<file path="src/rtl/seg7_pkg.sv">
// rtl/seg7_pkg.sv - glyph constants and segment ordering for the seven-segment scanner
package seg7_pkg;

    // Segment bit positions inside a glyph word: seg[6:0] = g,f,e,d,c,b,a
    localparam int SEG_A = 0;
    localparam int SEG_B = 1;
    localparam int SEG_C = 2;
    localparam int SEG_D = 3;
    localparam int SEG_E = 4;
    localparam int SEG_F = 5;
    localparam int SEG_G = 6;

    typedef logic [6:0] seg7_t;

    // High-true glyphs; a set bit lights the segment
    localparam seg7_t GLYPH_0    = 7'b0111111;
    localparam seg7_t GLYPH_1    = 7'b0000110;
    localparam seg7_t GLYPH_2    = 7'b1011011;
    localparam seg7_t GLYPH_3    = 7'b1001111;
    localparam seg7_t GLYPH_4    = 7'b1100110;
    localparam seg7_t GLYPH_5    = 7'b1101101;
    localparam seg7_t GLYPH_6    = 7'b1111101;
    localparam seg7_t GLYPH_7    = 7'b0000111;
    localparam seg7_t GLYPH_8    = 7'b1111111;
    localparam seg7_t GLYPH_9    = 7'b1101111;
    localparam seg7_t GLYPH_DASH = 7'b1000000;
    localparam seg7_t GLYPH_OFF  = 7'b0000000;

endpackage

</file>
<file path="src/rtl/bcd_to_seg7.sv">
// rtl/bcd_to_seg7.sv - combinational BCD to high-true seven-segment decoder
module bcd_to_seg7
    import seg7_pkg::*;
(
    input  logic [3:0] bcd,
    output logic [6:0] seg
);

    // Decode one BCD digit; codes above 9 show a dash so bad counter data is visible
    always_comb begin
        case (bcd)
            4'd0:    seg = GLYPH_0;
            4'd1:    seg = GLYPH_1;
            4'd2:    seg = GLYPH_2;
            4'd3:    seg = GLYPH_3;
            4'd4:    seg = GLYPH_4;
            4'd5:    seg = GLYPH_5;
            4'd6:    seg = GLYPH_6;
            4'd7:    seg = GLYPH_7;
            4'd8:    seg = GLYPH_8;
            4'd9:    seg = GLYPH_9;
            default: seg = GLYPH_DASH;
        endcase
    end

endmodule

</file>
<file path="src/rtl/seg7_scan.sv">
// rtl/seg7_scan.sv - four-digit multiplexed seven-segment scanner with dead-time and zero blanking
module seg7_scan
    import seg7_pkg::*;
#(
    parameter int SCAN_DIV   = 1000,
    parameter int GUARD      = 8,
    parameter int ACTIVE_LOW = 1,
    parameter int BLANK_LZ   = 1
)
(
    input  logic       clk,
    input  logic       rst,
    input  logic [3:0] d0,
    input  logic [3:0] d1,
    input  logic [3:0] d2,
    input  logic [3:0] d3,
    input  logic       load,
    output logic [3:0] an,
    output logic [6:0] seg,
    output logic [1:0] idx
);

    localparam int              PW      = (SCAN_DIV > 1) ? $clog2(SCAN_DIV) : 1;
    localparam logic [PW-1:0]   TC      = PW'(SCAN_DIV - 1);
    localparam logic [PW:0]     GUARD_W = (PW + 1)'(GUARD);
    // XOR masks applied only at the output register; also the idle pattern
    localparam logic [3:0]      AN_POL  = (ACTIVE_LOW != 0) ? 4'hF : 4'h0;
    localparam logic [6:0]      SEG_POL = (ACTIVE_LOW != 0) ? 7'h7F : 7'h00;

    logic [15:0]   shadow;
    logic [PW-1:0] presc;
    logic [3:0]    sel_digit;
    seg7_t         glyph;
    logic          blank;
    logic          in_guard;
    logic [3:0]    an_next;
    logic [6:0]    seg_next;

    // Snapshot the counter chain; the display never looks at d0..d3 directly
    always_ff @(posedge clk or posedge rst) begin
        if (rst) begin
            shadow <= 16'h0000;
        end else if (load) begin
            shadow <= {d3, d2, d1, d0};
        end
    end

    // Slot prescaler and digit index; index advances on prescaler wrap
    always_ff @(posedge clk or posedge rst) begin
        if (rst) begin
            presc <= '0;
            idx   <= 2'd0;
        end else if (presc == TC) begin
            presc <= '0;
            idx   <= idx + 2'd1;
        end else begin
            presc <= presc + 1'b1;
        end
    end

    // Pick the shadow digit for the current slot and decide whether it is a leading zero
    always_comb begin
        sel_digit = shadow[3:0];
        blank     = 1'b0;
        case (idx)
            2'd0: begin
                sel_digit = shadow[3:0];
                blank     = 1'b0;
            end
            2'd1: begin
                sel_digit = shadow[7:4];
                blank     = (shadow[15:4] == 12'h000);
            end
            2'd2: begin
                sel_digit = shadow[11:8];
                blank     = (shadow[15:8] == 8'h00);
            end
            default: begin
                sel_digit = shadow[15:12];
                blank     = (shadow[15:12] == 4'h0);
            end
        endcase
        blank = blank && (BLANK_LZ != 0);
    end

    bcd_to_seg7 u_dec (
        .bcd (sel_digit),
        .seg (glyph)
    );

    // High-true next output: dark during the guard window, else one anode plus glyph
    always_comb begin
        in_guard = ({1'b0, presc} < GUARD_W);
        an_next  = 4'b0000;
        seg_next = GLYPH_OFF;
        if (!in_guard) begin
            an_next  = 4'b0001 << idx;
            seg_next = blank ? GLYPH_OFF : glyph;
        end
    end

    // Output register with polarity applied here only
    always_ff @(posedge clk or posedge rst) begin
        if (rst) begin
            an  <= AN_POL;
            seg <= SEG_POL;
        end else begin
            an  <= an_next ^ AN_POL;
            seg <= seg_next ^ SEG_POL;
        end
    end

endmodule

</file>
<file path="config.mk">
export PLATFORM = asap7
export DESIGN_NAME = seg7_scan
export DESIGN_NICKNAME = d
export VERILOG_FILES = /design/src/rtl/seg7_pkg.sv /design/src/rtl/bcd_to_seg7.sv /design/src/rtl/seg7_scan.sv
export SDC_FILE = /design/constraint.sdc
export NUM_CORES = 1
export LEC_CHECK = 0
export BUFFER_PORTS_ARGS = -buffer_cell BUFx2_ASAP7_75t_R
export CORE_AREA = 1 1 10.3 10.5
export CORNER = WC
export CTS_CLUSTER_SIZE = 8
export DETAILED_ROUTE_END_ITERATION = 16
export DIE_AREA = 0 0 11.3 11.5
export HOLD_SLACK_MARGIN = 15.0
export PLACE_DENSITY = 0.65
export SLEW_MARGIN = 20
export SYNTH_ARGS = -nofsm -noshare
export SYNTH_HDL_FRONTEND = slang
export SYNTH_SLANG_ARGS = --single-unit
export TNS_END_PERCENT = 100
</file>
<file path="constraint.sdc">
# times in ps, capacitances in fF
create_clock -name clk -period 540 [get_ports clk]
set_input_delay 81 -clock clk [delete_from_list [all_inputs] [get_ports clk]]
set_output_delay 81 -clock clk [all_outputs]
set_load 10 [all_outputs]
</file>
==> impl_metrics.ini, run 1 <==
[logic_synthesis]
syn_inst = 187
synth_ff_type = DFFASRHQNx1
synthArstFlopShare = 1.000
synth_area_per_cell_um2 = 0.1580
yosys.area.top_type = DFFASRHQNx1
seq_area_frac_synth = 0.5005
ys_top_cells_by_count = DFFASRHQNx1, NAND2x1, OA21x2, INVx1
ys_ff_latch = 39
ys_warn_count = 1
ys_top_cells_by_area = DFFASRHQNx1, NAND2x1, OA21x2, OAI21x1, AO211x2
synth_top_area_frac = 0.5005
synth.cell_area_um2 = 29.54
synth_most_common_cell = DFFASRHQNx1
yosys.cell_types.count = 28

[floorplan]
die_w_um = 11.30
dieArea_um2 = 130.0
rows = 34
ios = 32
die_y_um = 11.50
core_area_um2 = 84.77
start_util = 0.3485

[global_routing]
track_usage = 0.04620
grt_max_degree = 33
grt_pass1_vias = 1687
gr-total-overflow = 0
grt_pass1_wl_um = 782

[power]
powerDensity_nw_per_um2 = 3484
vdd_drop_max_uv = 952.7
power_uw = 123.6
p_leak_uw = 0.3211

[layout]
drive_above_1_share = 0.3436
fin_cells = 327
syn2layout_area_growth_pct = 20.14
post-route-cell-area_um2 = 35.49
num-nets-final = 277
n_antenna_cell = 0

[setup_path]
cp.arrival_ps = 537
path_cells = BUFx2, AND2x2, AOI211x1, OR4x1, AND2x2, OR4x1
crit_type = reg2reg
critPathBufInv = 1
critical_path.max_fanout = 9
slowest_delay_ps = 141
cp_top_family = simple AND/OR/NAND/NOR gates
crit_slowest_cell = DFFASRHQNx1
cp.required_ps = 620
critPathCaptureType = register
start_kind = register

[timing]
finalCritPeriodShare = 0.8465
rsz0062_at_grt = false
setup_ws_ps = 82.87
final-hold-violation-count = 0
tns_ps = 0
final_max_slew_viol_count = 0
setup_viol = 0
max_freq_mhz = 2188
max_slew_margin = 0.3795
min_period_ps = 457.1
tightest_slew_ps = 198.6
fin_skew_ps = 8.231

[placement]
place_ws_ps = 84.89
dp_hpwl_um = 356.8
dp.cells = 319
globalplace.congestion = 0.5096
io_buffers = 31
dpl_cell_area_um2 = 34.77

[clock_network]
htreeDepth = 2
path_clk_slew_ps = 55
cts_sinks = 39
cts_made_buffers = 5
cts.path.max_buffers = 2
cts_tree = built
postCtsSetupBuffers = 0
cts-resized-gates = 0
cts_root_buffer = BUFx2
clkLatencyLatePin_ps = 80
postCtsHoldBufs = 0

[routing]
wirelength_um = 465
wl_per_cell_um = 1.422
first_iter_violations = 42
drc = 0
vias_per_cell = 5.642
via_count = 1845
ant_nets = 0
dr.pass1.iters = 3

[run_status]
status = finished clean

[flow_run]
drv_cap = 0

[hold_path]
min_path_type = in2reg
-- kinds of logic after synthesis --
kind of cell,Yosys count,synth area share
and+or+nand+nor,63,0.1925
AOI/OAI and AO/OA,52,0.2137
DFF,39,0.5005
buffers and inverters,26,0.05923
xor gates and xnor gates,6,0.03258
other,1,0.001481
-- worst register-to-register path, delay by kind of cell (launching register included) --
family,cells,stage delay [ps]
flip-flops,1,141
AND/OR/NAND/NOR,4,232
buffers and inverters,1,70
AO/OA/AOI/OAI,1,16
-- path summary, 6_finish.rpt --
kind	start	to	slack, ps	cells past startpoint
worst min-delay path	d1[3]	shadow[7]	25	2
min in group asynchronous	rst	presc[9]	25	2
worst max register to register	idx[0]	seg[3]	83	6
worst max-delay path	idx[0]	seg[3]	83	6
max in group asynchronous	rst	shadow[13]	353	3
worst min register to register	presc[0]	presc[0]	91	0
-- state kept, by name (all words and copies together), names as in the netlist --
register,cells
presc,10
shadow,16
an,4
idx,2
seg,7
-- where the power goes --
group,total (uW),switching (uW),internal (uW)
registers,59.6,3.24,56.3
clock network,37.0,20.7,16.3
logic,27.1,16.4,10.5
total,124,40.3,83.0
-- metrics by stage --
stage	hold slack (ps)	util
after global placement	92.52	0.4102
after floorplan	87.14	-
final	24.52	0.4186
after global routing	16.72	0.4186
after detailed placement	92.87	0.4102
after CTS	21.61	0.4186
-- routing by layer --
metal	routed length (um)	GRT usage	vias to the layer above
M3	209	0.08248	71
M2	193	0.1089	1020
M1	-	-	740
M7	0	0	-
M6	0	0	0
M5	15	0.01773	0
M4	46	0.02084	14
-- layout by cell type (no fill, tap or decap), drive strengths merged --
cell type	netlist	routed
TIEHI	1	39
AO221	1	1
OA211	3	3
AOI21	1	1
OA21	19	19
BUF	8	42
INV	18	18
NAND2	24	24
AND2	9	9
AO211	4	4
AND4	7	7
OR4	5	5
AO21	9	9
AND3	4	4
DFFASRHQN	39	39
OAI21	9	9
XOR2	4	4
AOI211	4	4
OAI22	1	1
OR2	2	2
NOR2	3	3
XNOR2	2	2
AOI22	1	1
OR3	9	9
-- area by class of cell --
cell class	instances	area [um^2]
fillers	451	49.28
flip-flops and latches	39	14.78
multi-input cells	121	12.96
repair buffers	34	2.479
well taps	68	1.983
tie cells	39	1.706
inverters	18	0.8602
clock buffers	8	0.7144
Power figures use the tool's default switching activity.
==> inputs of run 2 (changes only) <==
--- a/config.mk
+++ b/config.mk
@@ -5,14 +5,15 @@
 export SDC_FILE = /design/constraint.sdc
 export NUM_CORES = 1
 export LEC_CHECK = 0
+export ABC_AREA = 1
 export BUFFER_PORTS_ARGS = -buffer_cell BUFx2_ASAP7_75t_R
-export CORE_AREA = 1 1 10.3 10.5
+export CORE_AREA = 1 1 10.9 11.1
 export CORNER = WC
 export CTS_CLUSTER_SIZE = 8
 export DETAILED_ROUTE_END_ITERATION = 16
-export DIE_AREA = 0 0 11.3 11.5
+export DIE_AREA = 0 0 11.9 12.1
 export HOLD_SLACK_MARGIN = 15.0
-export PLACE_DENSITY = 0.65
+export PLACE_DENSITY = 0.66
 export SLEW_MARGIN = 20
 export SYNTH_ARGS = -nofsm -noshare
 export SYNTH_HDL_FRONTEND = slang
==> constraint.sdc (replaced) <==
# times in ps, capacitances in fF
create_clock -name clk -period 370 [get_ports clk]
set_input_delay 55.5 -clock clk [delete_from_list [all_inputs] [get_ports clk]]
set_output_delay 55.5 -clock clk [all_outputs]
set_load 10 [all_outputs]
==> impl_metrics.ini, run 2 <==
[layout]
layout.area.seq_um2 = 14.78
n_antenna_cell = 0
final_common_cell = BUFx2
fin_cells = 438
drive_above_1_share = 0.3846
finish.utilization = 0.4587
mostFrequentLayoutCells = BUFx2, DFFASRHQNx1, TIEHIx1, NOR2x1, INVx1
syn2layout_area_growth_pct = 35.78
top_register = shadow
largest_reg_flops = 16
num-nets-final = 382
post-route-cell-area_um2 = 45.04
largestRegisters = shadow (16), presc (10), seg (7)
multi_input_area_um2 = 15.38
fill_cells = 501

[global_routing]
grt_pass1_vias = 2147
grt_max_degree = 40
grt_pass1_wl_um = 967
track_usage = 0.05176
gr-total-overflow = 0

[setup_path]
critPathCaptureType = register
path_common_cell = NAND2x1
critical_path.max_fanout = 5
cp.required_ps = 423
slowest_delay_ps = 111
cp.arrival_ps = 438
path_cells = BUFx6f, NOR2x2, NAND2x1, NAND2x1, NOR2x1, BUFx6f, OAI21x1, NAND2x1, OAI21x1
crit_slowest_cell = DFFASRHQNx1
crit_type = reg2reg
start_kind = register

[timing]
final-hold-violation-count = 0
whs_ps = 20.48
setup_ws_ps = -15.76
fin_skew_ps = 8.178
finalCritPeriodShare = 1.043
tns_ps = -95.23
tightest_slew_ps = 201.6
setup_viol = 7
final_max_slew_viol_count = 0
min_period_ps = 385.8
max_slew_margin = 0.3699
rsz0062_at_grt = true
max_freq_mhz = 2592

[logic_synthesis]
yosys.area.top_type = DFFASRHQNx1
synth.cell_area_um2 = 33.17
ys_top_cells_by_count = DFFASRHQNx1, INVx1, NOR2x1, NAND2x1, AO21x1
ys_ff_latch = 39
synth_ff_type = DFFASRHQNx1
ys_warn_count = 1
seq_area_frac_synth = 0.4457
syn_inst = 224
synth_most_common_cell = DFFASRHQNx1
yosys.cell_types.count = 26
synth_area_per_cell_um2 = 0.1481
ys_top_cells_by_area = DFFASRHQNx1, NOR2x1, NAND2x1, OAI21x1, AO21x1
synth_top_area_frac = 0.4457
synthArstFlopShare = 1.000

[clock_network]
cts.path.max_buffers = 2
cts_made_buffers = 5
htreeDepth = 2
cts_sinks = 39
path_clk_slew_ps = 56
clkLatencyLatePin_ps = 80
cts_tree = built
cts_root_buffer = BUFx2

[routing]
dr.pass1.iters = 2
first_iter_violations = 56
dr_wl_m3_um = 258
wirelength_um = 554
route.m4.wl_um = 47
vias_per_cell = 4.977
ant_nets = 0
via_count = 2180
drc = 0
wl_per_cell_um = 1.265
wl_m2_um = 230
top_layer_used = M5

[flow_run]
drv_cap = 0

[placement]
globalplace.congestion = 0.5188
dpl_cell_area_um2 = 41.42
dp.cells = 399
dp_hpwl_um = 435.7
io_buffers = 31

[floorplan]
ios = 32
die_y_um = 12.10
start_util = 0.3378
dieArea_um2 = 144.0
core_area_um2 = 98.18
rows = 37
die_w_um = 11.90

[power]
vdd_drop_max_uv = 1961
powerDensity_nw_per_um2 = 4139
p_leak_uw = 0.5140

[run_status]
violations = negative setup slack
status = finished, violations left

[hold_path]
min_path_type = in2reg
## run 2: changes by cell type after synthesis, sizes merged, moves of 7 or more
cell   before  now
OA21       19    5
OR3         9    1
NAND3       0    8
AO21        9   18
NOR2        3   36
AOI21       1    9
NOR3        0    7
INV        18   37
## run 2: what timing repair did
item	CTS	global route
resized for setup	12	7
setup buffers	3	2
pin swaps	10	4
hold endpoints to repair	44	9
hold buffers	17	9
setup endpoints to repair	9	10
## run 2: stage by stage
step	total power (uW)	worst slack, ps
6_report	186.4	-15.76
5_1_grt	193.5	-33.64
4_1_cts	186.5	-18.42
3_5_place_dp	137.3	-20.41
3_3_place_gp	137.0	-15.49
2_1_floorplan	123.6	-16.97
## run 2: logic make-up after synthesis
logic type	count (synthesis)	synth area share
and+or+nand+nor	88	0.2875
AOI/OAI and AO/OA	48	0.1534
buffers and inverters	44	0.09275
DFF	39	0.4457
xor gates and xnor gates	4	0.01934
other	1	0.001319
## run 2: layout make-up
cell class	count	share of cell area
clock inverter	2	0.003237
inverter	37	0.04208
timing repair buffer	101	0.1894
multi-input combinational	140	0.3415
tie	39	0.03788
sequential	39	0.3283
tap	74	0.04791
clock buffer	6	0.009712
## run 2: metal layers
metal	global-route usage	vias up
M7	0	-
M6	0	0
M5	0.01904	0
M4	0.01964	13
M3	0.09395	80
M2	0.1238	1151
M1	-	936
## run 2: critical path, delay by kind of cell (launching register included)
family / cells / cell delay (ps)
buf+inv: 2 / 78
flops: 1 / 111
simple gates: 5 / 125
compound gates: 2 / 44
## run 2: worst paths after layout
check	startpoint	endpoint	slack [ps]	depth (start not counted)
max in group asynchronous	rst	seg[5]	261	4
setup reg to reg	idx[0]	seg[6]	-16	9
min in group asynchronous	rst	shadow[2]	30	4
hold / removal	d3[1]	shadow[13]	20	3
setup / recovery	idx[0]	seg[6]	-16	9
hold reg to reg	presc[9]	presc[9]	99	1
## run 2: power breakdown
part	leakage, uW	total, uW	internal [uW]	switching [uW]
Clock	0.00778	47.3	14.8	32.5
Sequential	0.0916	83.3	79.8	3.45
Combinational	0.415	55.8	21.7	33.7
Total	0.514	186	116	69.7
==> inputs of run 3 (changes only) <==
--- a/config.mk
+++ b/config.mk
@@ -9,6 +9,7 @@
 export BUFFER_PORTS_ARGS = -buffer_cell BUFx2_ASAP7_75t_R
 export CORE_AREA = 1 1 10.9 11.1
 export CORNER = WC
+export CTS_BUF_LIST = BUFx4_ASAP7_75t_R
 export CTS_CLUSTER_SIZE = 8
 export DETAILED_ROUTE_END_ITERATION = 16
 export DIE_AREA = 0 0 11.9 12.1
==> impl_metrics.ini, run 3 (same netlist as run 2, synthesis figures left out) <==
[power]
power.switching_uw = 69.21
p_clk_frac = 0.290
seqPwrFrac = 0.428
power.share.combinational = 0.281
p_leak_uw = 0.5002
powerDensity_nw_per_um2 = 4377
vdd_drop_max_uv = 1762
power_uw = 195.3
p_sw_frac = 0.3545
p_int_uw = 125.5

[floorplan]
core_area_um2 = 98.18
die_y_um = 12.10
ios = 32
start_util = 0.3378
dieArea_um2 = 144.0
die_w_um = 11.90
rows = 37

[layout]
largest_reg_flops = 16
num-nets-final = 376
n_antenna_cell = 0
final_common_cell = BUFx2
syn2layout_area_growth_pct = 34.51
mostFrequentLayoutCells = BUFx2, DFFASRHQNx1, TIEHIx1, INVx1, NOR2x1
top_register = shadow
largestRegisters = shadow (16), presc (10), seg (7)
post-route-cell-area_um2 = 44.61
drive_above_1_share = 0.3771

[hold_path]
min_path_type = in2reg
hold_path_end = shadow[4]
holdPathStages = 3
hp-start = d1[0]

[placement]
io_buffers = 31
globalplace.congestion = 0.5188
dp_hpwl_um = 435.7
dpl_cell_area_um2 = 41.42

[timing]
whs_ps = 24.91
min_period_ps = 384.2
max_freq_mhz = 2603
fin_skew_ps = 5.341
setup_viol = 7
max_slew_margin = 0.3609
tightest_slew_ps = 204.5
finalCritPeriodShare = 1.038
final_max_slew_viol_count = 0
rsz0062_at_grt = true
final-hold-violation-count = 0
setup_ws_ps = -14.15

[setup_path]
r2r_setup_slack_ps = -14
reg2reg_to = seg[5]
critPathCaptureType = register
path_common_cell = NAND2x1
cp.arrival_ps = 436
critical_path.max_fanout = 5
worstSetupStartpoint = idx[0]
crit_slowest_cell = DFFASRHQNx1
reg2regPathDepth = 9
cp.required_ps = 422
crit_type = reg2reg
start_kind = register
cp_top_family = simple AND/OR/NAND/NOR gates
critPathBufInv = 2
timing.rr.start = idx[0]
slowest_delay_ps = 105
path_cells = BUFx6f, NOR2x2, NAND2x1, NAND2x1, NOR2x1, BUFx6f, OAI21x1, NAND2x1, OAI21x1

[clock_network]
cts_tree = built
cts_root_buffer = BUFx4
path_clk_slew_ps = 35
htreeDepth = 2
cts.path.max_buffers = 2
clkLatencyLatePin_ps = 81
cts_made_buffers = 5
cts_sinks = 39

[routing]
top_layer_used = M5
wirelength_um = 544
wl_m2_um = 226
first_iter_violations = 51
dr_wl_m3_um = 252
vias_per_cell = 4.995
route.m4.wl_um = 46
drc = 0
wl_per_cell_um = 1.259
ant_nets = 0
via_count = 2158
dr.pass1.iters = 2

[global_routing]
grt_max_degree = 40
grt_pass1_vias = 2141
gr-total-overflow = 0
grt_pass1_wl_um = 964
track_usage = 0.05196

[flow_run]
drv_cap = 0

[run_status]
status = finished, violations left
violations = negative setup slack
[run 3: metal layers]
metal	up-vias	global-route usage
M7	-	0
M3	77	0.09395
M4	13	0.02050
M2	1145	0.1233
M6	0	0
M5	0	0.01990
M1	923	-
[run 3: power groups by stage]
stage | registers [uW] | logic [uW] | clock network, uW
after global placement | 85.7 | 51.3 | 0
after CTS | 83.7 | 54.9 | 58.1
after floorplan | 87.0 | 36.6 | 0
after detailed placement | 85.7 | 51.6 | 0
after global routing | 84.0 | 58.0 | 60.8
final | 83.7 | 54.9 | 56.7
[run 3: cell type report]
| class | count | area (um^2) |
|---|---|---|
| fill | 497 | 53.57 |
| multi-input combinational | 140 | 15.51 |
| sequential | 39 | 14.78 |
| timing repair buffer | 95 | 7.800 |
| tap | 74 | 2.158 |
| inverter | 37 | 1.895 |
| tie | 39 | 1.706 |
| clock buffer | 6 | 0.6124 |
| clock inverter | 2 | 0.1458 |
[run 3: how the worst max path moves through the flow]
stage                         to  slack [ps]  cells after the start
after global placement    seg[1]         -15                      8
after detailed placement  seg[0]         -20                      8
after CTS                 seg[6]         -14                      9
after floorplan           seg[4]         -17                      8
final                     seg[5]         -14                      9
after global routing      seg[6]         -29                      9
[run 3: worst register-to-register path: cells and delay by family, from the launching register on]
family	cells	stage delay, ps
AND/OR/NAND/NOR	5	128
flip-flops	1	105
AO/OA/AOI/OAI	2	46
buffers and inverters	2	79
[run 3: repair_timing]
item                       4_1_cts  5_1_grt
hold buffers                    17        0
hold endpoints to repair        44        0
gates cloned                     0        0
setup endpoints to repair        9       10
pin swaps                        7        2
gates resized for setup         11        4
setup buffers                    2        6
[run 3: per-stage QoR]
step,setup TNS (ps),setup WS [ps],util,cells
after floorplan,-48.23,-16.97,-,262
after global placement,-100.3,-15.49,0.4219,399
after detailed placement,-128.2,-20.41,0.4219,399
after CTS,-74.87,-14.36,0.4480,426
after global routing,-183.1,-29.36,0.4544,432
final,-79.05,-14.15,0.4544,432
